This run uses the ASAP7 PDK with modified .lib files. The gates' delay, capacitance and power values were changed, so the results differ from those of the original ASAP7. The other PDK files (.lef, .gds, wire RC) are unchanged.

<file path="config.mk">
export PLATFORM = asap7
export DESIGN_NAME = dma_timing_ctrl_flat
export DESIGN_NICKNAME = d
export VERILOG_FILES = /design/src/rtl/dma_pkg.sv /design/src/rtl/dma_timing_ctrl_if.sv /design/src/rtl/dma_strobe_gen.sv /design/src/rtl/dma_timing_ctrl.sv /design/src/flat_wrapper.sv
export SDC_FILE = /design/constraint.sdc
export NUM_CORES = 1
export LEC_CHECK = 0
export BC_NLDM_LIB_FILES = /design/modified/asap7sc7p5t_AO_RVT_FF_nldm_211120.lib /design/modified/asap7sc7p5t_INVBUF_RVT_FF_nldm_220122.lib /design/modified/asap7sc7p5t_OA_RVT_FF_nldm_211120.lib /design/modified/asap7sc7p5t_SIMPLE_RVT_FF_nldm_211120.lib /design/modified/asap7sc7p5t_SEQ_RVT_FF_nldm_220123.lib
export BUFFER_PORTS_ARGS = -buffer_cell BUFx4_ASAP7_75t_R
export CAP_MARGIN = 20
export CORE_ASPECT_RATIO = 1.4
export CORE_UTILIZATION = 53
export CORNER = BC
export DETAILED_ROUTE_END_ITERATION = 10
export PLACE_DENSITY = 0.85
export SETUP_SLACK_MARGIN = 50.0
export SLEW_MARGIN = 20
export SYNTH_ARGS = -nofsm -noshare
export SYNTH_HDL_FRONTEND = slang
export SYNTH_SLANG_ARGS = --single-unit
export TNS_END_PERCENT = 1
</file>
<file path="constraint.sdc">
# times in ps, capacitances in fF
create_clock -name CLK -period 475 [get_ports CLK]
set_input_delay 71.25 -clock CLK [delete_from_list [all_inputs] [get_ports CLK]]
set_output_delay 71.25 -clock CLK [all_outputs]
set_load 1 [all_outputs]
</file>
<file path="src/rtl/dma_pkg.sv">
// ---------------------------------------------------------------------------
// dma_pkg
// Shared definitions for the 8237A-style DMA transfer sequencer:
//   - dma_state_e : sequencer states (SI idle, S0 hold request, S1..S4 transfer
//                   cycle, SW wait state inserted between S3 and S4)
//   - transfer-mode codes (chanMode[7:6]) and transfer-type codes
//     (chanMode[3:2])
//   - svc_ends()  : decides at S4 whether the current service is finished
// ---------------------------------------------------------------------------
package dma_pkg;

  typedef enum logic [2:0] {
    SI = 3'd0,
    S0 = 3'd1,
    S1 = 3'd2,
    S2 = 3'd3,
    S3 = 3'd4,
    SW = 3'd5,
    S4 = 3'd6
  } dma_state_e;

  // Transfer mode, chanMode[7:6]
  localparam logic [1:0] DEMAND  = 2'b00;
  localparam logic [1:0] SINGLE  = 2'b01;
  localparam logic [1:0] BLOCK   = 2'b10;
  localparam logic [1:0] CASCADE = 2'b11;

  // Transfer type, chanMode[3:2]
  localparam logic [1:0] VERIFY = 2'b00;
  localparam logic [1:0] WRITE  = 2'b01;  // I/O -> memory
  localparam logic [1:0] READ   = 2'b10;  // memory -> I/O

  // End-of-service decision taken in S4.
  //   end_cond   : terminal count or external EOP seen during this transfer
  //   req_active : DREQ of the serviced channel is still asserted
  function automatic logic svc_ends(input logic [1:0] mode,
                                    input logic       end_cond,
                                    input logic       req_active);
    logic result;
    case (mode)
      SINGLE:  result = 1'b1;
      BLOCK:   result = end_cond;
      DEMAND:  result = end_cond | ~req_active;
      default: result = 1'b1;
    endcase
    return result;
  endfunction

endpackage

</file>
<file path="src/rtl/dma_timing_ctrl_if.sv">
// ---------------------------------------------------------------------------
// dma_timing_ctrl_if
// Bundles every handshake / bus signal of the DMA transfer sequencer.
//   Inputs to the sequencer : grantValid, grantCh, chanReq, chanMode, HLDA,
//                             READY, EOP_N_IN, tcIn
//   Outputs of the sequencer: HRQ, AEN, ADSTB, dackOneHot, MEMR_N, MEMW_N,
//                             IOR_N, IOW_N, EOP_N_OUT, decCount, activeCh,
//                             svcDone
// Modports:
//   master : the sequencer itself
//   slave  : the surrounding logic (priority block, count block, bus pins)
// ---------------------------------------------------------------------------
interface dma_timing_ctrl_if;

  logic       grantValid;
  logic [1:0] grantCh;
  logic [3:0] chanReq;
  logic [7:0] chanMode;
  logic       HLDA;
  logic       READY;
  logic       EOP_N_IN;
  logic       tcIn;

  logic       HRQ;
  logic       AEN;
  logic       ADSTB;
  logic [3:0] dackOneHot;
  logic       MEMR_N;
  logic       MEMW_N;
  logic       IOR_N;
  logic       IOW_N;
  logic       EOP_N_OUT;
  logic       decCount;
  logic [1:0] activeCh;
  logic       svcDone;

  modport master (
    input  grantValid, grantCh, chanReq, chanMode, HLDA, READY, EOP_N_IN, tcIn,
    output HRQ, AEN, ADSTB, dackOneHot, MEMR_N, MEMW_N, IOR_N, IOW_N,
           EOP_N_OUT, decCount, activeCh, svcDone
  );

  modport slave (
    output grantValid, grantCh, chanReq, chanMode, HLDA, READY, EOP_N_IN, tcIn,
    input  HRQ, AEN, ADSTB, dackOneHot, MEMR_N, MEMW_N, IOR_N, IOW_N,
           EOP_N_OUT, decCount, activeCh, svcDone
  );

endinterface

</file>
<file path="src/rtl/dma_strobe_gen.sv">
// ---------------------------------------------------------------------------
// dma_strobe_gen
// Purely combinational decode of the sequencer state and transfer type into
// the four active-low bus strobes.
//   state_i     : current sequencer state
//   xfer_type_i : transfer type (VERIFY / WRITE / READ)
//   memr_n_o, memw_n_o, ior_n_o, iow_n_o : active-low bus strobes
// The read strobe covers S2, S3 and any wait states. The write strobe covers
// S3 and wait states, and additionally S2 when EXT_WRITE = 1. Verify
// transfers (and the reserved type code) never drive a strobe.
// ---------------------------------------------------------------------------
module dma_strobe_gen
  import dma_pkg::*;
#(
  parameter bit EXT_WRITE = 1'b0
) (
  input  dma_state_e state_i,
  input  logic [1:0] xfer_type_i,
  output logic       memr_n_o,
  output logic       memw_n_o,
  output logic       ior_n_o,
  output logic       iow_n_o
);

  logic rd_phase;
  logic wr_phase;

  assign rd_phase = (state_i == S2) || (state_i == S3) || (state_i == SW);
  assign wr_phase = (state_i == S3) || (state_i == SW) ||
                    (EXT_WRITE && (state_i == S2));

  // Write-to-memory reads the I/O device and writes memory;
  // read-from-memory reads memory and writes the I/O device.
  assign ior_n_o  = ~((xfer_type_i == WRITE) && rd_phase);
  assign memw_n_o = ~((xfer_type_i == WRITE) && wr_phase);
  assign memr_n_o = ~((xfer_type_i == READ)  && rd_phase);
  assign iow_n_o  = ~((xfer_type_i == READ)  && wr_phase);

endmodule

</file>
<file path="src/rtl/dma_timing_ctrl.sv">
// ---------------------------------------------------------------------------
// dma_timing_ctrl
// Transfer sequencer of the 8237A-style DMA controller. Takes the winning
// channel from the priority block, runs the HRQ/HLDA handshake, steps through
// the S0..S4 transfer timing (with SW wait states while READY is low), and
// produces DACK, AEN, ADSTB, the bus strobes, the count-decrement pulse and
// the end-of-service pulse.
// Ports:
//   CLK   : system clock
//   RESET : synchronous, active-high reset
//   bus   : dma_timing_ctrl_if.master, all handshake / bus signals
// Outputs are decoded from the registered state; decCount, svcDone and
// EOP_N_OUT additionally look at the current-cycle inputs of S4 (or S1 for
// cascade), so they line up with the cycle in which the decision is made.
// ---------------------------------------------------------------------------
module dma_timing_ctrl
  import dma_pkg::*;
#(
  parameter int NUM_CH    = 4,
  parameter bit EXT_WRITE = 1'b0
) (
  input  logic                      CLK,
  input  logic                      RESET,
  dma_timing_ctrl_if.master         bus
);

  dma_state_e state_q, state_d;
  logic [1:0] ch_q, ch_d;
  logic [1:0] mode_q, mode_d;        // transfer mode of the serviced channel
  logic [1:0] type_q, type_d;        // transfer type of the serviced channel
  logic       first_q, first_d;      // next S1 is the first of this service
  logic       eop_seen_q, eop_seen_d;

  logic       req_active;
  logic       is_cascade;
  logic       in_xfer;
  logic       eop_now;
  logic       end_cond;
  logic       svc_end;
  logic       cascade_end;

  // Autoinit / direction bits are consumed by the register block.
  logic       unused_mode_bits;
  assign unused_mode_bits = ^{bus.chanMode[5:4], bus.chanMode[1:0]};

  assign req_active = bus.chanReq[ch_q];
  assign is_cascade = (mode_q == CASCADE);
  assign in_xfer    = (state_q == S1) || (state_q == S2) || (state_q == S3) ||
                      (state_q == SW) || (state_q == S4);

  // External EOP counts only while a transfer is on the bus (S2..S4).
  assign eop_now  = ~bus.EOP_N_IN &&
                    ((state_q == S2) || (state_q == S3) ||
                     (state_q == SW) || (state_q == S4));
  assign end_cond = bus.tcIn | eop_seen_q | eop_now;
  assign svc_end  = svc_ends(mode_q, end_cond, req_active);
  assign cascade_end = (state_q == S1) && is_cascade && ~req_active;

  // -------------------------------------------------------------------------
  // Next-state logic
  // -------------------------------------------------------------------------
  always_comb begin
    state_d    = state_q;
    ch_d       = ch_q;
    mode_d     = mode_q;
    type_d     = type_q;
    first_d    = first_q;
    eop_seen_d = eop_seen_q;

    case (state_q)
      SI: begin
        if (bus.grantValid) begin
          ch_d       = bus.grantCh;
          mode_d     = bus.chanMode[7:6];
          type_d     = bus.chanMode[3:2];
          first_d    = 1'b1;
          eop_seen_d = 1'b0;
          state_d    = S0;
        end
      end

      S0: begin
        // HLDA wins over a simultaneous request drop: the bus is ours.
        if (bus.HLDA) begin
          state_d = S1;
        end else if (!req_active) begin
          state_d = SI;
        end
      end

      S1: begin
        if (is_cascade) begin
          // The slave controller owns the bus; we only hold DACK.
          if (!req_active) begin
            state_d = SI;
          end
        end else begin
          first_d = 1'b0;
          state_d = S2;
        end
      end

      S2: begin
        eop_seen_d = eop_seen_q | eop_now;
        state_d    = S3;
      end

      S3: begin
        eop_seen_d = eop_seen_q | eop_now;
        state_d    = bus.READY ? S4 : SW;
      end

      SW: begin
        eop_seen_d = eop_seen_q | eop_now;
        if (bus.READY) begin
          state_d = S4;
        end
      end

      S4: begin
        eop_seen_d = 1'b0;
        state_d    = svc_end ? SI : S1;
      end

      default: begin
        state_d = SI;
      end
    endcase
  end

  always_ff @(posedge CLK) begin
    if (RESET) begin
      state_q    <= SI;
      ch_q       <= 2'd0;
      mode_q     <= DEMAND;
      type_q     <= VERIFY;
      first_q    <= 1'b0;
      eop_seen_q <= 1'b0;
    end else begin
      state_q    <= state_d;
      ch_q       <= ch_d;
      mode_q     <= mode_d;
      type_q     <= type_d;
      first_q    <= first_d;
      eop_seen_q <= eop_seen_d;
    end
  end

  // -------------------------------------------------------------------------
  // Output decode
  // -------------------------------------------------------------------------
  assign bus.HRQ      = (state_q != SI);
  assign bus.AEN      = in_xfer && !is_cascade;
  assign bus.ADSTB    = (state_q == S1) && first_q && !is_cascade;
  assign bus.activeCh = ch_q;

  // Pulses are suppressed in a reset cycle so an aborted transfer never
  // updates the counters or clears a request.
  assign bus.decCount  = (state_q == S4) && !RESET;
  assign bus.svcDone   = !RESET && (((state_q == S4) && svc_end) || cascade_end);
  assign bus.EOP_N_OUT = ~((state_q == S4) && bus.tcIn);

  generate
    for (genvar gi = 0; gi < NUM_CH; gi++) begin : g_dack
      assign bus.dackOneHot[gi] = in_xfer && (ch_q == 2'(gi));
    end
  endgenerate

  dma_strobe_gen #(
    .EXT_WRITE (EXT_WRITE)
  ) u_strobe_gen (
    .state_i     (is_cascade ? SI : state_q),
    .xfer_type_i (type_q),
    .memr_n_o    (bus.MEMR_N),
    .memw_n_o    (bus.MEMW_N),
    .ior_n_o     (bus.IOR_N),
    .iow_n_o     (bus.IOW_N)
  );

endmodule

</file>
<file path="src/flat_wrapper.sv">
// flat-port wrapper written by rule: the top's interface ports become plain ports
module dma_timing_ctrl_flat import dma_pkg::*;
#(
  parameter int NUM_CH    = 4,
  parameter bit EXT_WRITE = 1'b0
)
  (CLK, RESET, bus_grantValid, bus_grantCh, bus_chanReq, bus_chanMode, bus_HLDA, bus_READY, bus_EOP_N_IN, bus_tcIn, bus_HRQ, bus_AEN, bus_ADSTB, bus_dackOneHot, bus_MEMR_N, bus_MEMW_N, bus_IOR_N, bus_IOW_N, bus_EOP_N_OUT, bus_decCount, bus_activeCh, bus_svcDone);
  dma_timing_ctrl_if bus_i ();
  input  logic CLK;
  input  logic RESET;
  input wire logic [$bits(bus_i.grantValid)-1:0] bus_grantValid;
  input wire logic [$bits(bus_i.grantCh)-1:0] bus_grantCh;
  input wire logic [$bits(bus_i.chanReq)-1:0] bus_chanReq;
  input wire logic [$bits(bus_i.chanMode)-1:0] bus_chanMode;
  input wire logic [$bits(bus_i.HLDA)-1:0] bus_HLDA;
  input wire logic [$bits(bus_i.READY)-1:0] bus_READY;
  input wire logic [$bits(bus_i.EOP_N_IN)-1:0] bus_EOP_N_IN;
  input wire logic [$bits(bus_i.tcIn)-1:0] bus_tcIn;
  output wire logic [$bits(bus_i.HRQ)-1:0] bus_HRQ;
  output wire logic [$bits(bus_i.AEN)-1:0] bus_AEN;
  output wire logic [$bits(bus_i.ADSTB)-1:0] bus_ADSTB;
  output wire logic [$bits(bus_i.dackOneHot)-1:0] bus_dackOneHot;
  output wire logic [$bits(bus_i.MEMR_N)-1:0] bus_MEMR_N;
  output wire logic [$bits(bus_i.MEMW_N)-1:0] bus_MEMW_N;
  output wire logic [$bits(bus_i.IOR_N)-1:0] bus_IOR_N;
  output wire logic [$bits(bus_i.IOW_N)-1:0] bus_IOW_N;
  output wire logic [$bits(bus_i.EOP_N_OUT)-1:0] bus_EOP_N_OUT;
  output wire logic [$bits(bus_i.decCount)-1:0] bus_decCount;
  output wire logic [$bits(bus_i.activeCh)-1:0] bus_activeCh;
  output wire logic [$bits(bus_i.svcDone)-1:0] bus_svcDone;
  assign bus_i.grantValid = bus_grantValid;
  assign bus_i.grantCh = bus_grantCh;
  assign bus_i.chanReq = bus_chanReq;
  assign bus_i.chanMode = bus_chanMode;
  assign bus_i.HLDA = bus_HLDA;
  assign bus_i.READY = bus_READY;
  assign bus_i.EOP_N_IN = bus_EOP_N_IN;
  assign bus_i.tcIn = bus_tcIn;
  assign bus_HRQ = bus_i.HRQ;
  assign bus_AEN = bus_i.AEN;
  assign bus_ADSTB = bus_i.ADSTB;
  assign bus_dackOneHot = bus_i.dackOneHot;
  assign bus_MEMR_N = bus_i.MEMR_N;
  assign bus_MEMW_N = bus_i.MEMW_N;
  assign bus_IOR_N = bus_i.IOR_N;
  assign bus_IOW_N = bus_i.IOW_N;
  assign bus_EOP_N_OUT = bus_i.EOP_N_OUT;
  assign bus_decCount = bus_i.decCount;
  assign bus_activeCh = bus_i.activeCh;
  assign bus_svcDone = bus_i.svcDone;
  dma_timing_ctrl #(.NUM_CH(NUM_CH), .EXT_WRITE(EXT_WRITE)) u_core (.CLK(CLK), .RESET(RESET), .bus(bus_i));
endmodule
</file>
<file path="asap7_excerpts/config.mk">
# Excerpt of asap7/config.mk
# The design's config.mk overrides what is set with ?=.
export DONT_USE_CELLS          = *x1p*_ASAP7* *xp*_ASAP7*
export DONT_USE_CELLS          += SDF* ICG*
export PLACE_DENSITY ?= 0.60
export MIN_ROUTING_LAYER       ?= M2
export MIN_CLK_ROUTING_LAYER   ?= M4
export MAX_ROUTING_LAYER       ?= M7
</file>
<file path="asap7_excerpts/tech.lef">
# Excerpt of asap7/lef/asap7_tech_1x_201209.lef
LAYER M2
  TYPE ROUTING ;
  DIRECTION HORIZONTAL ;
  WIDTH 0.018 ;
  PITCH 0.045 0.036 ;
END M2
LAYER M3
  TYPE ROUTING ;
  DIRECTION VERTICAL ;
  PITCH 0.036 ;
  WIDTH 0.018 ;
END M3
LAYER M4
  TYPE ROUTING ;
  DIRECTION HORIZONTAL ;
  PITCH 0.048 ;
  WIDTH 0.024 ;
END M4
LAYER M5
  TYPE ROUTING ;
  DIRECTION VERTICAL ;
  PITCH 0.048 ;
  WIDTH 0.024 ;
END M5
LAYER M6
  TYPE ROUTING ;
  DIRECTION HORIZONTAL ;
  PITCH 0.064 ;
  WIDTH 0.032 ;
END M6
LAYER M7
  TYPE ROUTING ;
  DIRECTION VERTICAL ;
  PITCH 0.064 ;
  WIDTH 0.032 ;
  TYPE ROUTING ;
  DIRECTION VERTICAL ;
END M7
# Excerpt of asap7/lef/asap7sc7p5t_28_R_1x_220121a.lef
SITE asap7sc7p5t
  CLASS CORE ;
  SIZE 0.054 BY 0.270 ;
END asap7sc7p5t
</file>
<file path="asap7_excerpts/setRC.tcl">
# Excerpt of asap7/setRC.tcl
# kohm/um and fF/um, for estimates until the routed wires are extracted.
set_layer_rc -layer M2 -resistance 4.62311E-02 -capacitance 1.84542E-01
set_layer_rc -layer M3 -resistance 3.63251E-02 -capacitance 1.53955E-01
set_layer_rc -layer M4 -resistance 2.03083E-02 -capacitance 1.89434E-01
set_layer_rc -layer M5 -resistance 1.93005E-02 -capacitance 1.71593E-01
set_layer_rc -layer M6 -resistance 1.18619E-02 -capacitance 1.76146E-01
set_layer_rc -layer M7 -resistance 1.25311E-02 -capacitance 1.47030E-01
set_wire_rc -signal -resistance 3.23151E-02 -capacitance 1.73323E-01
set_wire_rc -clock -resistance 5.13971E-02 -capacitance 1.44549E-01
</file>
<file path="asap7_excerpts/modified/cells.lib">
/* Modified .lib (not the original ASAP7 values) */
/* Excerpt of the modified library that the flow read. It holds, for a selection of cell families,
   the type with the most instances after synthesis of the first run. Some cells of the worst setup
   path after synthesis of the first run are included. Some of that path's arcs have their delay
   table, with only the index points near the path's slews and loads. Of an arc's conditions, only
   those that set its delay on the path are kept. The other tables are samples, cut to their first
   index points. Units and nominal conditions, the same in each file, are given once. Other cells,
   attributes and tables are omitted. */
/* /design/modified/asap7sc7p5t_AO_RVT_FF_nldm_211120.lib (modified) */
library (asap7sc7p5t_AO_RVT_FF_nldm_211120) {
  delay_model : table_lookup;
  capacitive_load_unit (1,ff);
  leakage_power_unit : "1pW";
  time_unit : "1ps";
  voltage_unit : "1V";
  input_threshold_pct_fall : 50;
  input_threshold_pct_rise : 50;
  nom_voltage : 0.77;
  output_threshold_pct_fall : 50;
  output_threshold_pct_rise : 50;
  slew_lower_threshold_pct_fall : 10;
  slew_lower_threshold_pct_rise : 10;
  slew_upper_threshold_pct_fall : 90;
  slew_upper_threshold_pct_rise : 90;
  lu_table_template (delay_template_7x7_x1) {
    variable_1 : input_net_transition;
    variable_2 : total_output_net_capacitance;
  }
  power_lut_template (power_template_7x7_x1) {
    variable_1 : input_transition_time;
    variable_2 : total_output_net_capacitance;
  }
  cell (AO21x1_ASAP7_75t_R) {
    area : 0.08748;
    leakage_power () {
      value : 70.533;
    }
    pin (Y) {
      direction : output;
      function : "(A1 * A2) + (B)";
      max_capacitance : 46.08;
      timing () {
        related_pin : "A2";
        timing_sense : positive_unate;
        timing_type : combinational;
        cell_fall (delay_template_7x7_x1) {
          index_1 ("10, 20");
          index_2 ("0.72, 1.44, 2.88");
          values ( \
            "9.83057, 11.2577, 13.7407", \
            "11.544, 12.9911, 15.4953" \
          );
        }
      }
      timing () {
        related_pin : "B";
        timing_sense : positive_unate;
        timing_type : combinational;
        when : "(!A1 * A2)";
        cell_fall (delay_template_7x7_x1) {
          index_1 ("5, 10, 20");
          index_2 ("1.44, 2.88, 5.76, 11.52");
          values ( \
            "11.3315, 13.8345, 18.4004, 27.2439", \
            "12.0684, 14.564, 19.1369, 27.9849", \
            "13.4612, 15.9718, 20.5469, 29.3876" \
          );
        }
      }
      internal_power () {
        related_pin : "B";
        when : "(!A1 * !A2)";
        rise_power (power_template_7x7_x1) {
          index_1 ("5, 10");
          index_2 ("0.72, 1.44");
          values ( \
            "0.100896, 0.105643", \
            "0.0960514, 0.0999572" \
          );
        }
      }
    }
    pin (A1) {
      direction : input;
      capacitance : 0.75641;
    }
    pin (A2) {
      direction : input;
      capacitance : 0.773691;
    }
    pin (B) {
      direction : input;
      capacitance : 0.774045;
    }
  }
  cell (AO32x1_ASAP7_75t_R) {
    area : 0.11664;
    pin (Y) {
      direction : output;
      function : "(A1 * A2 * A3) + (B1 * B2)";
      max_capacitance : 46.08;
      timing () {
        related_pin : "B1";
        timing_sense : positive_unate;
        timing_type : combinational;
        when : "(A1 * A2 * !A3 * B2)";
        cell_fall (delay_template_7x7_x1) {
          index_1 ("5, 10");
          index_2 ("0.72, 1.44, 2.88");
          values ( \
            "13.4845, 15.0924, 17.8077", \
            "14.3456, 15.9707, 18.6737" \
          );
        }
      }
    }
    pin (A1) {
      direction : input;
      capacitance : 0.678238;
    }
    pin (A2) {
      direction : input;
      capacitance : 0.573079;
    }
    pin (A3) {
      direction : input;
      capacitance : 0.631287;
    }
    pin (B1) {
      direction : input;
      capacitance : 0.592809;
    }
    pin (B2) {
      direction : input;
      capacitance : 0.540569;
    }
  }
}
/* /design/modified/asap7sc7p5t_INVBUF_RVT_FF_nldm_220122.lib (modified) */
library (asap7sc7p5t_INVBUF_RVT_FF_nldm_211120) {
  lu_table_template (delay_template_7x7_x1) {
    variable_1 : input_net_transition;
    variable_2 : total_output_net_capacitance;
  }
  cell (BUFx3_ASAP7_75t_R) {
    area : 0.08748;
    leakage_power () {
      value : 63.9278;
    }
    pin (Y) {
      direction : output;
      function : "A";
      max_capacitance : 92.16;
      timing () {
        related_pin : "A";
        timing_sense : positive_unate;
        timing_type : combinational;
        cell_rise (delay_template_7x7_x1) {
          index_1 ("5, 10");
          index_2 ("1.44, 2.88");
          values ( \
            "10.5552, 12.0763", \
            "11.9463, 13.4476" \
          );
        }
      }
    }
    pin (A) {
      direction : input;
      capacitance : 0.693513;
    }
  }
  cell (INVx1_ASAP7_75t_R) {
    area : 0.04374;
    leakage_power () {
      value : 25.4406;
    }
    pin (Y) {
      direction : output;
      function : "!A";
      max_capacitance : 46.08;
      timing () {
        related_pin : "A";
        timing_sense : negative_unate;
        timing_type : combinational;
        cell_rise (delay_template_7x7_x1) {
          index_1 ("5, 10");
          index_2 ("0.72, 1.44");
          values ( \
            "4.89066, 6.75026", \
            "6.28242, 8.33379" \
          );
        }
      }
    }
    pin (A) {
      direction : input;
      capacitance : 0.950365;
    }
  }
}
/* /design/modified/asap7sc7p5t_OA_RVT_FF_nldm_211120.lib (modified) */
library (asap7sc7p5t_OA_RVT_FF_nldm_211120) {
  lu_table_template (delay_template_7x7_x1) {
    variable_1 : input_net_transition;
    variable_2 : total_output_net_capacitance;
  }
  power_lut_template (power_template_7x7_x1) {
    variable_1 : input_transition_time;
    variable_2 : total_output_net_capacitance;
  }
  cell (OA211x2_ASAP7_75t_R) {
    area : 0.11664;
    leakage_power () {
      value : 64.8233;
    }
    pin (Y) {
      direction : output;
      function : "(A1 * B * C) + (A2 * B * C)";
      max_capacitance : 92.16;
      timing () {
        related_pin : "B";
        timing_sense : positive_unate;
        timing_type : combinational;
        when : "(A1 * A2 * C)";
        cell_fall (delay_template_7x7_x1) {
          index_1 ("5, 10, 20");
          index_2 ("1.44, 2.88");
          values ( \
            "27.1052, 30.1568", \
            "28.7838, 31.8319", \
            "32.0991, 35.1516" \
          );
        }
      }
      internal_power () {
        related_pin : "C";
        when : "(!A1 * A2 * B)";
        rise_power (power_template_7x7_x1) {
          index_1 ("5, 10");
          index_2 ("1.44, 2.88");
          values ( \
            "0.14996, 0.15388", \
            "0.148569, 0.152357" \
          );
        }
      }
    }
    pin (A1) {
      direction : input;
      capacitance : 0.503284;
    }
    pin (A2) {
      direction : input;
      capacitance : 0.53049;
    }
    pin (B) {
      direction : input;
      capacitance : 0.406426;
    }
    pin (C) {
      direction : input;
      capacitance : 0.415953;
    }
  }
}
/* /design/modified/asap7sc7p5t_SIMPLE_RVT_FF_nldm_211120.lib (modified) */
library (asap7sc7p5t_SIMPLE_RVT_FF_nldm_250407) {
  lu_table_template (delay_template_7x7) {
    variable_1 : input_net_transition;
    variable_2 : total_output_net_capacitance;
  }
  cell (AND3x1_ASAP7_75t_R) {
    area : 0.08748;
    cell_leakage_power : 42.5583;
    leakage_power () {
      value : 42.5583;
    }
    pin (Y) {
      direction : output;
      function : "(A * B * C)";
      max_capacitance : 46.08;
      timing () {
        related_pin : "A";
        timing_sense : positive_unate;
        timing_type : combinational;
        cell_rise (delay_template_7x7) {
          index_1 ("5, 10");
          index_2 ("0.72, 1.44, 2.88");
          values ( \
            "12.3465, 14.3531, 17.7795", \
            "13.3308, 15.3262, 18.7473" \
          );
        }
      }
    }
    pin (A) {
      direction : input;
      capacitance : 0.764387;
    }
    pin (B) {
      direction : input;
      capacitance : 0.716563;
    }
    pin (C) {
      direction : input;
      capacitance : 0.755138;
    }
  }
  cell (NAND2x1_ASAP7_75t_R) {
    area : 0.08748;
    cell_leakage_power : 40.1625;
    leakage_power () {
      value : 40.1625;
    }
    pin (Y) {
      direction : output;
      function : "(!A) + (!B)";
      max_capacitance : 46.08;
      timing () {
        related_pin : "B";
        timing_sense : negative_unate;
        timing_type : combinational;
        cell_fall (delay_template_7x7) {
          index_1 ("5, 10");
          index_2 ("0.72, 1.44");
          values ( \
            "5.53679, 7.20451", \
            "6.77391, 8.77107" \
          );
        }
      }
    }
    pin (A) {
      direction : input;
      capacitance : 1.28399;
    }
    pin (B) {
      direction : input;
      capacitance : 1.28585;
    }
  }
  cell (NOR2x1_ASAP7_75t_R) {
    area : 0.08748;
    cell_leakage_power : 27.9825;
    leakage_power () {
      value : 27.9825;
    }
    pin (Y) {
      direction : output;
      function : "(!A * !B)";
      max_capacitance : 46.08;
      timing () {
        related_pin : "A";
        timing_sense : negative_unate;
        timing_type : combinational;
        cell_rise (delay_template_7x7) {
          index_1 ("5, 10");
          index_2 ("0.72, 1.44, 2.88");
          values ( \
            "5.4229, 6.93272, 9.88574", \
            "6.39697, 7.95498, 10.9228" \
          );
        }
      }
    }
    pin (A) {
      direction : input;
      capacitance : 1.40538;
    }
    pin (B) {
      direction : input;
      capacitance : 1.42441;
    }
  }
  cell (OR3x1_ASAP7_75t_R) {
    area : 0.08748;
    cell_leakage_power : 57.5173;
    leakage_power () {
      value : 57.5173;
    }
    pin (Y) {
      direction : output;
      function : "(A) + (B) + (C)";
      max_capacitance : 46.08;
      timing () {
        related_pin : "A";
        timing_sense : positive_unate;
        timing_type : combinational;
        cell_rise (delay_template_7x7) {
          index_1 ("5, 10, 20");
          index_2 ("0.72, 1.44, 2.88");
          values ( \
            "12.0825, 14.6, 19.3186", \
            "13.7846, 16.3052, 21.0329", \
            "16.1095, 18.6664, 23.4589" \
          );
        }
      }
    }
    pin (A) {
      direction : input;
      capacitance : 0.705991;
    }
    pin (B) {
      direction : input;
      capacitance : 0.662242;
    }
    pin (C) {
      direction : input;
      capacitance : 0.697969;
    }
  }
}
/* /design/modified/asap7sc7p5t_SEQ_RVT_FF_nldm_220123.lib (modified) */
library (asap7sc7p5t_SEQ_RVT_FF_nldm_220123) {
  lu_table_template (delay_template_7x7) {
    variable_1 : input_net_transition;
    variable_2 : total_output_net_capacitance;
  }
  power_lut_template (passive_power_template_7x1) {
    variable_1 : input_transition_time;
  }
  cell (DFFHQNx1_ASAP7_75t_R) {
    area : 0.2916;
    leakage_power () {
      value : 90.4188;
    }
    pin (QN) {
      direction : output;
      function : "IQN";
      max_capacitance : 46.08;
      timing () {
        related_pin : "CLK";
        timing_sense : non_unate;
        timing_type : rising_edge;
        cell_rise (delay_template_7x7) {
          index_1 ("5, 10");
          index_2 ("0.72, 1.44");
          values ( \
            "38.143, 41.9074", \
            "39.9204, 43.6398" \
          );
        }
      }
    }
    pin (CLK) {
      direction : input;
      capacitance : 0.51679;
      internal_power () {
        when : "(!D * !QN)";
        fall_power (passive_power_template_7x1) {
          index_1 ("5, 10");
          values ( \
            "0.58395, 0.579237" \
          );
        }
      }
    }
    pin (D) {
      direction : input;
      capacitance : 0.615136;
    }
    ff (IQN,IQNN) {
      clocked_on : "CLK";
      next_state : "!D";
    }
  }
}
</file>
(results with the modified .lib)
# The excerpt's cells in the synthesized netlist of the first run
# synth_cell_usage
cell	n	area_um2
INVx1	15	0.656
DFFHQNx1	11	3.208
AO21x1	10	0.875
OR3x1	9	0.787
OA211x2	8	0.933
NAND2x1	8	0.700
AND3x1	7	0.612
NOR2x1	3	0.262
BUFx3	2	0.175
AO32x1	1	0.117
types not in the excerpt (15)	31	3.878
total	105	12.203

# Cell delays on the worst setup path before layout of the first run
# Ideal clock, no wire load.
# synth_path_start
path_kind	input to output
input_arrival_ps	71.2
# synth_path_arcs
cell	pins	edges	input_transition_ps	fanout	load_cap_fF	arc_delay_ps
NAND2x1	B -> Y	rise -> fall	0.0	1	0.40	3.7
OA211x2	B -> Y	fall -> fall	9.7	1	0.77	27.3
AO21x1	B -> Y	fall -> fall	10.2	5	4.44	17.1
AO21x1	A2 -> Y	fall -> fall	16.4	1	0.59	10.7
AO32x1	B1 -> Y	fall -> fall	4.9	1	1.00	14.1
# synth_capture
arrival_time_ps	144.1
required_time_ps	403.7
slack_ps	259.7

(results with the modified .lib)
==> out/results.md, run 1 <==
| Metric | Reported | Unit |
| --- | --- | --- |
| Routed length on M3 | 141 | um |
| Core Box Area | 21.58 | um^2 |
| Proportion of netlist area held by the largest area contributor | 0.2628 | - |
| Max_slew headroom | 0.6859 | - |
| Routed wire per std cell | 1.545 | um |
| Pin count of the biggest net entering global routing | 15 | - |
| 1st-iter DRT viols | 37 | - |
| Tot GR Track Use | 0.07713 | - |
| Synth-to-Final Area Change | 33.94 | % |
| Final Skew | 1.749 | ps |
| Number of different library cells in the post-synthesis netlist | 25 | - |
| Top cells by area, synth | DFFHQNx1 (26%), OA211x2 (7.6%), AO21x1 (7.2%) | - |
| Detailed-router iteration count before antenna repair | 2 | - |
| Row Count | 20 | - |
| Final-stage net count | 158 | - |
| Total die area | 46.48 | um^2 |
| Result of the run | finished, final reports clean | - |
| Startpoint class of the critical path | flop | - |
| Unrepaired setup endpoints after global routing | no | - |
| GRT Residual Overflow | 0 | - |
| Initial standard-cell utilization of the core | 0.5655 | - |
| Main flop type after synthesis | DFFHQNx1 | - |
| Buffer cell driving the clock tree root | BUFx2 | - |
| Warnings, synthesis | 1 | - |
| Bufs on Longest Clock Path | 2 | - |
| Final worst hold slack | 47.23 | ps |
| Via Count | 1073 | - |
| Sequential cell area in the final layout | 3.208 | um^2 |
| Clock transition time at the flip-flop clock pins of the worst setup and hold paths | 14 | ps |
| Total leakage power | 6.311 | nW |
| M4 wire length | 23 | um |
| Share of cells above drive strength 1 | 0.4044 | - |
| Leading cell type in the layout, fill and taps excluded | BUFx4 | - |
| Count of hold buffers inserted by post-cts repair | 0 | - |
| Least-Margin Pin Slew | 100.5 | ps |
| Most frequent cells in the layout | BUFx4 (32), INVx1 (15), DFFHQNx1 (11) | - |
| Diode insertion count for antenna repair | 0 | - |
| Residual antenna-violating net count after detailed routing | 0 | - |
| Total number of clock tree sinks | 11 | - |
| Total of max-cap violations | 0 | - |
| Worst Hold Endpoint | u_core.first_q | - |
| Via-per-instance ratio | 6.097 | - |
| Synth Area per Inst | 0.1162 | um^2 |
| Launch point of the worst reg-to-reg path | u_core.state_q[2] | - |
| Min-delay src | u_core.first_q | - |
| Gpl congestion | 0.5390 | - |
| Flip-flop and latch count after synthesis | 11 | - |
| Clock latency of the later-clocked register in the worst-skew pair | 27 | ps |
| Clock tree from TritonCTS | built | - |
| Gate count after technology mapping | 105 | - |
| PostCTS Resize Cnt | 0 | - |
| Filler cell count in the final layout | 126 | - |
| Cts bufs inserted | 3 | - |
| Total half-perimeter wirelength after legalization and detailed placement | 216.2 | um |
| Clock H-tree levels | 1 | - |
| Type of destination of the critical path | output port | - |
| Top fanout value on the critical path | 14 | - |
| WP data arrival | 233 | ps |
| Sequential area share after synthesis | 0.2628 | - |
| Number of cells on the worst reg-to-reg path | 5 | - |
| Total nets after synthesis | 126 | - |
| Overall power consumption | 166.5 | uW |
| Async set-reset flop share out of synthesis | 0 | - |
| Sum Neg Setup Slack | 0 | ps |
| Overall routed net length | 272 | um |
| Footprint of the multi-input gates | 7.669 | um^2 |
| Destination of the worst register-to-register timing path | u_core.state_q[1] | - |
| First-pass GRT wire length | 448 | um |
| Final critical-path required period | 304.5 | ps |
| Number of stages on the worst hold path | 3 | - |
| Post-detailed-route DRC marker count | 0 | - |
| Die Wd | 6.055 | um |
| Power per cell area | 10190 | nW/um^2 |
| Final hold violation count | 0 | - |
| Maximum ir drop on the vdd rail | 3.580 | mV |
| # Post-CTS Setup Buffers | 0 | - |
| Tcrit/Tclk final | 0.6412 | - |
| Minimum setup slack among reg-to-reg paths | 286 | ps |
| Max Transition Viols Final | 0 | - |
| Number of endpoints failing setup at the final stage | 0 | - |
| F_max | 3284 | MHz |
| Worst endpoint required time | 404 | ps |
| Post-route cell area | 16.34 | um^2 |
| Vertical extent of the die | 7.677 | um |
| Area post-placement | 16.05 | um^2 |
| Via count of the first global-routing pass | 1091 | - |
| IO buf count | 32 | - |
| Cell type contributing the most total cell area after synthesis | DFFHQNx1 | - |
| Worst setup path category | flop to output port | - |
| Path type of the worst min-delay path | flop to flop | - |
| M2 wire length | 88 | um |
| Number of placed I/O pins | 37 | - |
| Post-Synthesis Cell Area | 12.20 | um^2 |
[metrics by stage]
stage	utilization	std cells	setup slack [ps]
CTS	0.7574	176	170.2
detailed placement	0.7439	172	202.1
global placement	0.7439	172	203.8
finish	0.7574	176	170.5
floorplan	-	105	259.7
global route	0.7574	176	163.5
[cell families after synthesis]
logic type | Yosys count | share of synthesized area
and+or+nand+nor | 38 | 0.2951
DFF | 11 | 0.2628
buffers and inverters | 21 | 0.1087
AOI/OAI and AO/OA | 35 | 0.3333
[final cells by class]
class | count | share of cell area
sequential | 11 | 0.1963
tap | 40 | 0.07136
timing repair buffer | 32 | 0.1998
clock buffer | 4 | 0.01784
inverter | 16 | 0.04550
multi-input combinational | 73 | 0.4692
[synthesized netlist by cell type, types with 3 or more instances]
master / n
AND3x1: 7
AO21x1: 10
AOI211x1: 4
AOI21x1: 3
DFFHQNx1: 11
INVx1: 15
NAND2x1: 8
NOR2x1: 3
OA211x2: 8
OA21x2: 3
OAI21x1: 5
OR3x1: 9
[layer usage]
layer	track usage	share of wire
M5	0.04512	0.066
M2	0.1398	0.32
M7	0	0
M3	0.1612	0.52
M4	0.03119	0.085
M6	0	0
[flip-flops by register name, summed over array words and instances, names as in the netlist]
signal / count
u_core.bus.activeCh: 2
u_core.eop_seen_q: 1
u_core.first_q: 1
u_core.mode_q: 2
u_core.state_q: 3
u_core.type_q: 2
[power breakdown]
group	leakage [nW]	internal (mW)	switching, mW
sequential	1.07	0.0387	0.0180
clock	0.0852	0.0119	0.0125
combinational	5.16	0.0420	0.0435
[critical path, cell delays in order, from the launching register on]
cell      delay, ps
DFFHQNx1         84
INVx1            24
OR3x1            43
OR3x1            31
INVx1             7
BUFx4            16
[worst max-delay path by stage]
stage,start,end,cells past startpoint
after floorplan,bus_chanReq[0],bus_svcDone,5
after global placement,u_core.state_q[0],bus_ADSTB,5
after detailed placement,u_core.state_q[0],bus_ADSTB,5
after CTS,u_core.state_q[0],bus_ADSTB,5
after global routing,u_core.state_q[0],bus_ADSTB,5
final,u_core.state_q[0],bus_ADSTB,5
No activity file was read; power rests on OpenSTA's default activity.
==> inputs of run 2 (changes only) <==
--- a/config.mk
+++ b/config.mk
@@ -9,10 +9,10 @@
 export BUFFER_PORTS_ARGS = -buffer_cell BUFx4_ASAP7_75t_R
 export CAP_MARGIN = 20
 export CORE_ASPECT_RATIO = 1.4
-export CORE_UTILIZATION = 53
+export CORE_UTILIZATION = 44
 export CORNER = BC
 export DETAILED_ROUTE_END_ITERATION = 10
-export PLACE_DENSITY = 0.85
+export PLACE_DENSITY = 0.76
 export SETUP_SLACK_MARGIN = 50.0
 export SLEW_MARGIN = 20
 export SYNTH_ARGS = -nofsm -noshare
==> constraint.sdc (replaced) <==
# times in ps, capacitances in fF
create_clock -name CLK -period 280 [get_ports CLK]
set_input_delay 42 -clock CLK [delete_from_list [all_inputs] [get_ports CLK]]
set_output_delay 42 -clock CLK [all_outputs]
set_load 1 [all_outputs]
(results with the modified .lib)
==> run 2 against run 1 <==
Setup slack lost 120 ps. Non-clock buffer count grew 11. Clock power grew 71%. Cell area grew 7.0%. Flip-flop and latch count is the same. Sequential share of layout area shrank 1.0 points. Final cell count grew 8.5%. Clock skew shrank 0.46 ps. Worst hold slack lost 23 ps.
==> out/results.md, run 2 (synthesized netlist as in run 1, its figures left out) <==
| Metric | Reported | Unit | Delta |
| --- | --- | --- | --- |
| Place WS | 66.26 | ps | was 202.1 ps |
| Bufs on Longest Clock Path | 2 | - | unchanged |
| Core Box Area | 25.98 | um^2 | was 21.58 um^2 |
| Pin count of the biggest net entering global routing | 10 | - | was 15 |
| First-pass GRT wire length | 462 | um | was 448 um |
| Synth-to-Final Area Change | 43.37 | % | was 33.94% |
| Total leakage power | 7.044 | nW | was 6.311 nW |
| Final std cells w/o fill | 191 | - | was 176 |
| Min-delay src | bus_EOP_N_IN | - | was u_core.first_q |
| Fraction of power consumed by sequential logic | 0.283 | - | was 0.340 |
| Clock H-tree levels | 1 | - | unchanged |
| Delay of the slowest critical-path stage | 61 | ps | was 84 ps |
| Cell count after placement | 179 | - | was 172 |
| Share of power burned in the clock network | 0.137 | - | was 0.146 |
| Total die area | 53.08 | um^2 | was 46.48 um^2 |
| Worst setup path category | flop to output port | - | unchanged |
| Tot GR Track Use | 0.06671 | - | was 0.07713 |
| Final critical-path required period | 229.4 | ps |  |
| Initial standard-cell utilization of the core | 0.4697 | - | was 0.5655 |
| Final hold violation count | 0 | - | unchanged |
| Cell breakdown of the critical path | OR3x1 -> NAND2x1 -> OAI21x1 -> AO21x1 -> AO32x1 -> BUFx4f | - | was INVx1 -> OR3x1 -> OR3x1 -> INVx1 -> BUFx4 |
| Switching power as a share of total power | 0.4266 | - | was 0.4440 |
| Total number of clock tree sinks | 11 | - | unchanged |
| Die Wd | 6.450 | um | was 6.055 um |
| Share of cells above drive strength 1 | 0.4762 | - | was 0.4044 |
| Total half-perimeter wirelength after legalization and detailed placement | 218.2 | um | was 216.2 um |
| Via Count | 1114 | - | was 1073 |
| Number of endpoints failing setup at the final stage | 0 | - | unchanged |
| Least-Margin Pin Slew | 47.57 | ps | was 100.5 ps |
| Cts bufs inserted | 3 | - | unchanged |
| Total of max-cap violations | 0 | - | unchanged |
| Minimum setup slack among reg-to-reg paths | 98 | ps | was 286 ps |
| Largest reg by FF count | u_core.state_q | - | unchanged |
| 1st-iter DRT viols | 23 | - | was 37 |
| Number of flip-flops under the largest register name | 3 | - | unchanged |
| GRT Residual Overflow | 0 | - | unchanged |
| Worst endpoint required time | 238 | ps | was 404 ps |
| Final worst hold slack | 24.04 | ps | was 47.23 ps |
| Top fanout value on the critical path | 4 | - | was 14 |
| Maximum ir drop on the vdd rail | 5.753 | mV | was 3.580 mV |
| Comb power frac | 0.580 | - | was 0.514 |
| Detailed-router iteration count before antenna repair | 3 | - | was 2 |
| Number of cells on the worst reg-to-reg path | 8 | - | was 5 |
| Worst Hold Endpoint | u_core.eop_seen_q | - | was u_core.first_q |
| Leading cell type in the layout, fill and taps excluded | BUFx4 | - | unchanged |
| Startpoint class of the critical path | flop | - | unchanged |
| Vertical extent of the die | 8.230 | um | was 7.677 um |
| Number of stages on the worst hold path | 2 | - | was 3 |
| Routed wire per std cell | 1.461 | um | was 1.545 um |
| Clock latency of the later-clocked register in the worst-skew pair | 27 | ps | about the same |
| Clock tree from TritonCTS | built | - | unchanged |
| IO buf count | 32 | - | unchanged |
| Unrepaired setup endpoints after global routing | yes | - | was no |
| Final Skew | 1.292 | ps | was 1.749 ps |
| Clock transition time at the flip-flop clock pins of the worst setup and hold paths | 15 | ps | was 14 ps |
| Cell type of the slowest stage on the worst timing path | DFFHQNx2 | - | was DFFHQNx1 |
| Tcrit/Tclk final | 0.8192 | - |  |
| Row Count | 22 | - | was 20 |
| Overall routed net length | 279 | um | was 272 um |
| Via-per-instance ratio | 5.832 | - | was 6.097 |
| Most frequent cells in the layout | BUFx4 (31), INVx1 (15), BUFx3 (11) | - | was BUFx4 (32), INVx1 (15), DFFHQNx1 (11) |
| Number of placed I/O pins | 37 | - | unchanged |
| Result of the run | finished, final reports clean | - | unchanged |
| Power per cell area | 17410 | nW/um^2 | was 10190 nW/um^2 |
| Launch point of the worst reg-to-reg path | u_core.state_q[0] | - | was u_core.state_q[2] |
| F_max | 4360 | MHz |  |
| Sum Neg Setup Slack | 0 | ps | unchanged |
| Max Transition Viols Final | 0 | - | unchanged |
| Switching power of the nets | 130.0 | uW | was 73.92 uW |
| Final-stage net count | 169 | - | was 158 |
| Post-detailed-route DRC marker count | 0 | - | unchanged |
| WP data arrival | 187 | ps | was 233 ps |
| Gpl congestion | 0.5158 | - | was 0.5390 |
| Destination of the worst register-to-register timing path | u_core.state_q[1] | - | unchanged |
| Path type of the worst min-delay path | primary input to flop | - | was flop to flop |
| Diode insertion count for antenna repair | 0 | - | unchanged |
| Type of destination of the critical path | output port | - | unchanged |
| Buffer cell driving the clock tree root | BUFx2 | - | unchanged |
| Internal power | 174.7 | uW | was 92.58 uW |
| Max_slew headroom | 0.8514 | - | was 0.6859 |
| Setup WS post-layout | 50.64 | ps | was 170.5 ps |
| Share of the core filled with cells | 0.6734 | - | was 0.7574 |
| Residual antenna-violating net count after detailed routing | 0 | - | unchanged |
| Via count of the first global-routing pass | 1115 | - | was 1091 |
==> run 2: cell count changes in the layout (fill, tap and decap cells not counted) <==
| cell | before | now |
|---|---|---|
| BUFx4 | 32 | 31 |
| DFFHQNx1 | 11 | 8 |
| BUFx3 | 0 | 11 |
| BUFx4f | 0 | 1 |
| DFFHQNx2 | 0 | 3 |
| OR3x1 | 9 | 8 |
| OR3x2 | 1 | 2 |
==> run 2: stage by stage <==
step / power [mW] / cell area (um^2)
2_1_floorplan: 0.2069 / 12.20
3_3_place_gp: 0.2460 / 16.43
3_5_place_dp: 0.2476 / 16.43
4_1_cts: 0.2932 / 16.96
5_1_grt: 0.3154 / 17.50
6_report: 0.3047 / 17.50
==> run 2: worst max-delay path by stage <==
| stage | startpoint | to | cells past startpoint |
|---|---|---|---|
| final | u_core.state_q[2] | bus_svcDone | 6 |
| after global routing | u_core.state_q[2] | bus_svcDone | 6 |
| after CTS | u_core.state_q[2] | bus_svcDone | 6 |
| after detailed placement | u_core.state_q[0] | bus_ADSTB | 5 |
| after global placement | u_core.state_q[2] | bus_svcDone | 6 |
| after floorplan | u_core.state_q[0] | bus_IOR_N | 4 |
==> run 2: layout make-up <==
cell class	instances	area [um^2]
Clock buffer	4	0.2916
Fill cell	170	8.486
Inverter	16	0.7436
Multi-Input combinational cell	73	7.684
Sequential cell	11	3.251
Tap cell	44	1.283
Timing Repair Buffer	43	4.243
==> run 2: critical path: cells and delay by family (launching register included) <==
family / cells / cell delay, ps
AND/OR/NAND/NOR: 2 / 52
buffers and inverters: 1 / 11
AO/OA/AOI/OAI: 3 / 35
flip-flops: 1 / 61
==> run 2: power by group through the flow <==
stage               Clock, mW  Combinational (mW)  Sequential, mW
floorplan                   0               0.125          0.0818
global placement            0               0.158          0.0880
detailed placement          0               0.159          0.0885
CTS                    0.0420               0.164          0.0874
global route           0.0440               0.184          0.0876
finish                 0.0417               0.177          0.0862
==> run 2: layer usage <==
metal | part of all wire | track usage | routed length, um
M2 | 0.33 | 0.1204 | 91
M3 | 0.51 | 0.1427 | 141
M4 | 0.090 | 0.02765 | 25
M5 | 0.072 | 0.03349 | 20
M6 | 0 | 0 | 0
M7 | 0 | 0 | 0
==> run 2: what timing repair did <==
| item | CTS | global route |
|---|---|---|
| hold buffers | 0 | 0 |
| endpoints found under the hold margin | 0 | 0 |
| resized for setup | 4 | 1 |
| endpoints found under the setup margin | 4 | 4 |
| cloned | 0 | 0 |
| setup buffers | 2 | 6 |
| pin swaps | 1 | 5 |
==> inputs of run 3 (changes only) <==
--- a/config.mk
+++ b/config.mk
@@ -5,14 +5,15 @@
 export SDC_FILE = /design/constraint.sdc
 export NUM_CORES = 1
 export LEC_CHECK = 0
+export ABC_AREA = 1
 export BC_NLDM_LIB_FILES = /design/modified/asap7sc7p5t_AO_RVT_FF_nldm_211120.lib /design/modified/asap7sc7p5t_INVBUF_RVT_FF_nldm_220122.lib /design/modified/asap7sc7p5t_OA_RVT_FF_nldm_211120.lib /design/modified/asap7sc7p5t_SIMPLE_RVT_FF_nldm_211120.lib /design/modified/asap7sc7p5t_SEQ_RVT_FF_nldm_220123.lib
 export BUFFER_PORTS_ARGS = -buffer_cell BUFx4_ASAP7_75t_R
 export CAP_MARGIN = 20
 export CORE_ASPECT_RATIO = 1.4
-export CORE_UTILIZATION = 44
+export CORE_UTILIZATION = 45
 export CORNER = BC
 export DETAILED_ROUTE_END_ITERATION = 10
-export PLACE_DENSITY = 0.76
+export PLACE_DENSITY = 0.77
 export SETUP_SLACK_MARGIN = 50.0
 export SLEW_MARGIN = 20
 export SYNTH_ARGS = -nofsm -noshare
==> constraint.sdc (replaced) <==
# times in ps, capacitances in fF
create_clock -name CLK -period 200 [get_ports CLK]
set_input_delay 30 -clock CLK [delete_from_list [all_inputs] [get_ports CLK]]
set_output_delay 30 -clock CLK [all_outputs]
set_load 1 [all_outputs]
(results with the modified .lib)
==> run 3 against run 2 <==
Clock power is 38% higher. Critical path depth is 1 higher. Clock skew hardly changed. Sequential power is 21% higher. Via count is 2.2% higher. Global-route usage hardly changed. Non-clock buffer count is 9 higher. Largest cell class unchanged.
==> out/results.md, run 3 <==
| Metric | Reported | Unit | Delta |
| --- | --- | --- | --- |
| Least-Margin Pin Slew | 64.26 | ps | was 47.57 ps |
| Final critical-path required period | 195.3 | ps |  |
| Number of different library cells in the post-synthesis netlist | 23 | - | was 25 |
| 1st-iter DRT viols | 14 | - | was 23 |
| Synth Area per Inst | 0.1083 | um^2 | was 0.1162 um^2 |
| Max Transition Viols Final | 0 | - | unchanged |
| WP data arrival | 165 | ps | was 187 ps |
| Clock latency of the later-clocked register in the worst-skew pair | 27 | ps | about the same |
| Area post-placement | 16.69 | um^2 | was 16.43 um^2 |
| Final hold violation count | 0 | - | unchanged |
| Number of flip-flops under the largest register name | 3 | - | unchanged |
| Async set-reset flop share out of synthesis | 0 | - | unchanged |
| Number of placed I/O pins | 37 | - | unchanged |
| Top cells by area, synth | DFFHQNx1 (26%), OA21x2 (11%), AND3x1 (9.7%) | - | was DFFHQNx1 (26%), OA211x2 (7.6%), AO21x1 (7.2%) |
| Largest reg by FF count | u_core.state_q | - | unchanged |
| Bufs on Longest Clock Path | 2 | - | unchanged |
| Cell type of the slowest stage on the worst timing path | DFFHQNx2 | - | unchanged |
| Filler cell count in the final layout | 136 | - | was 170 |
| Sum Neg Setup Slack | 0 | ps | unchanged |
| IO buf count | 32 | - | unchanged |
| Number of cells on the worst reg-to-reg path | 5 | - | was 8 |
| Die Wd | 6.466 | um | was 6.450 um |
| First-pass GRT wire length | 451 | um | was 462 um |
| Total nets after synthesis | 137 | - | was 126 |
| Proportion of netlist area held by the largest area contributor | 0.2552 | - | was 0.2628 |
| Cts bufs inserted | 3 | - | unchanged |
| Main flop type after synthesis | DFFHQNx1 | - | unchanged |
| Row Count | 22 | - | unchanged |
| Result of the run | finished, final reports clean | - | unchanged |
| F_max | 5120 | MHz |  |
| Type of destination of the critical path | output port | - | unchanged |
| Detailed-router iteration count before antenna repair | 2 | - | was 3 |
| Synth top cells by count | INVx1 (24), AND3x1 (14), OA21x2 (14) | - | was INVx1 (15), DFFHQNx1 (11), AO21x1 (10) |
| Startpoint class of the critical path | flop | - | unchanged |
| Minimum setup slack among reg-to-reg paths | 32 | ps | was 98 ps |
| Tot GR Track Use | 0.06669 | - | was 0.06671 |
| Flip-flop and latch count after synthesis | 11 | - | unchanged |
| Worst setup path category | flop to output port | - | unchanged |
| GRT Residual Overflow | 0 | - | unchanged |
| Tcrit/Tclk final | 0.9766 | - |  |
| Via count of the first global-routing pass | 1157 | - | was 1115 |
| Gpl congestion | 0.4677 | - | was 0.5158 |
| Top fanout value on the critical path | 5 | - | was 4 |
| Post-route cell area | 18.71 | um^2 | was 17.50 um^2 |
| Most frequent cells in the layout | BUFx4 (31), INVx1 (20), BUFx3 (19) | - | was BUFx4 (31), INVx1 (15), BUFx3 (11) |
| Place WS | 22.89 | ps | was 66.26 ps |
| Cell type contributing the most total cell area after synthesis | DFFHQNx1 | - | unchanged |
| Total leakage power | 8.049 | nW | was 7.044 nW |
| Path type of the worst min-delay path | primary input to flop | - | unchanged |
| Destination of the worst register-to-register timing path | u_core.mode_q[0] | - | was u_core.state_q[1] |
| Warnings, synthesis | 1 | - | unchanged |
| Final worst hold slack | 15.94 | ps | was 24.04 ps |
| Number of endpoints failing setup at the final stage | 0 | - | unchanged |
| Clock tree from TritonCTS | built | - | unchanged |
| Post-detailed-route DRC marker count | 0 | - | unchanged |
| Synth-to-Final Area Change | 48.84 | % | was 43.37% |
| Total die area | 53.36 | um^2 | was 53.08 um^2 |
| Final-stage net count | 188 | - | was 169 |
| Total half-perimeter wirelength after legalization and detailed placement | 207.2 | um | was 218.2 um |
| Final Skew | 1.288 | ps | was 1.292 ps |
| Most common cell in the netlist | INVx1 | - | unchanged |
| Min-delay src | RESET | - | was bus_EOP_N_IN |
| Worst Hold Endpoint | u_core.state_q[0] | - | was u_core.eop_seen_q |
| Leading cell type in the layout, fill and taps excluded | BUFx4 | - | unchanged |
| Gate count after technology mapping | 116 | - | was 105 |
| Vertical extent of the die | 8.252 | um | was 8.230 um |
| Diode insertion count for antenna repair | 0 | - | unchanged |
| Buffer cell driving the clock tree root | BUFx2 | - | unchanged |
| Delay of the slowest critical-path stage | 57 | ps | was 61 ps |
| Share of cells above drive strength 1 | 0.5422 | - | was 0.4762 |
| Max_slew headroom | 0.7992 | - | was 0.8514 |
| Unrepaired setup endpoints after global routing | yes | - | unchanged |
| Total number of clock tree sinks | 11 | - | unchanged |
| Initial standard-cell utilization of the core | 0.4778 | - | was 0.4697 |
| Power per cell area | 22890 | nW/um^2 | was 17410 nW/um^2 |
| Clock H-tree levels | 1 | - | unchanged |
| Via Count | 1139 | - | was 1114 |
| Via-per-instance ratio | 5.424 | - | was 5.832 |
| Worst endpoint required time | 170 | ps | was 238 ps |
| Maximum ir drop on the vdd rail | 8.327 | mV | was 5.753 mV |
| Sequential area share after synthesis | 0.2552 | - | was 0.2628 |
| Residual antenna-violating net count after detailed routing | 0 | - | unchanged |
| Launch point of the worst reg-to-reg path | u_core.state_q[0] | - | unchanged |
| Number of stages on the worst hold path | 3 | - | was 2 |
| Post-Synthesis Cell Area | 12.57 | um^2 | was 12.20 um^2 |
| Cell breakdown of the critical path | BUFx3 -> AND2x4 -> AO21x2 -> AOI21x1 -> NAND2x1 -> AO22x1 -> BUFx4f | - | was OR3x1 -> NAND2x1 -> OAI21x1 -> AO21x1 -> AO32x1 -> BUFx4f |
| Routed wire per std cell | 1.305 | um | was 1.461 um |
| Core Box Area | 26.30 | um^2 | was 25.98 um^2 |
| Clock transition time at the flip-flop clock pins of the worst setup and hold paths | 14 | ps | was 15 ps |
| Setup WS post-layout | 4.674 | ps | was 50.64 ps |
| Pin count of the biggest net entering global routing | 13 | - | was 10 |
| Total of max-cap violations | 0 | - | unchanged |
| Overall routed net length | 274 | um | was 279 um |
-- run 3: area by class of cell --
| type | instances | area, um^2 | area share |
|---|---|---|---|
| clock buffers | 4 | 0.2916 | 0.01559 |
| inverters | 26 | 1.254 | 0.06703 |
| multi-input cells | 73 | 7.552 | 0.4037 |
| flip-flops and latches | 11 | 3.237 | 0.1730 |
| well taps | 44 | 1.283 | 0.06859 |
| repair buffers | 52 | 5.088 | 0.2720 |
-- run 3: where the power goes --
group          leakage (nW)  internal [mW]  switching (mW)
Clock                0.0852         0.0282          0.0295
Sequential             1.11         0.0895          0.0147
Combinational          6.85          0.129           0.138
Total                  8.05          0.246           0.182
-- run 3: cells by family (layout without fill, tap and decap cells) --
group,Yosys count,in the layout,share of synthesized area
compound gates,29,29,0.2448
buf+inv,32,82,0.1589
flops,11,11,0.2552
simple gates,44,44,0.3411
-- run 3: how the worst max path moves through the flow --
stage	start	endpoint	slack [ps]
finish	u_core.state_q[0]	bus_svcDone	5
global route	u_core.state_q[0]	bus_svcDone	0.7
CTS	u_core.state_q[0]	bus_IOR_N	5
detailed placement	u_core.state_q[0]	bus_svcDone	23
global placement	u_core.state_q[0]	bus_svcDone	23
floorplan	u_core.state_q[1]	bus_svcDone	46
-- run 3: per-stage QoR --
stage          total power, mW    util  instances
2_1_floorplan           0.2864       -        116
3_3_place_gp            0.3240  0.6347        190
3_5_place_dp            0.3258  0.6347        190
4_1_cts                 0.4108  0.6912        205
5_1_grt                 0.4420  0.7112        210
6_report                0.4282  0.7112        210
-- run 3: critical path: cells and delay by family (launching register included) --
kind / cells / cell delay (ps)
flip-flops: 1 / 57
AND/OR/NAND/NOR: 2 / 18
buffers and inverters: 2 / 28
AO/OA/AOI/OAI: 3 / 34
-- run 3: timing repair --
action                                  CTS  global route
endpoints found under the setup margin   23            24
hold buffers                              0             0
endpoints found under the hold margin     0             0
gates resized for setup                   7             3
setup buffers                            11             5
pin swaps                                 7             6
-- run 3: routing by layer --
layer  wire length [um]  up-vias  part of all wire  global-route usage
M1                    -      472                 -                   -
M2                   87      581              0.32              0.1136
M3                  142       63              0.52              0.1445
M4                   23       23             0.084             0.02686
M5                   20        0             0.073             0.03946
M6                    0        0                 0                   0
M7                    0        -                 0                   0
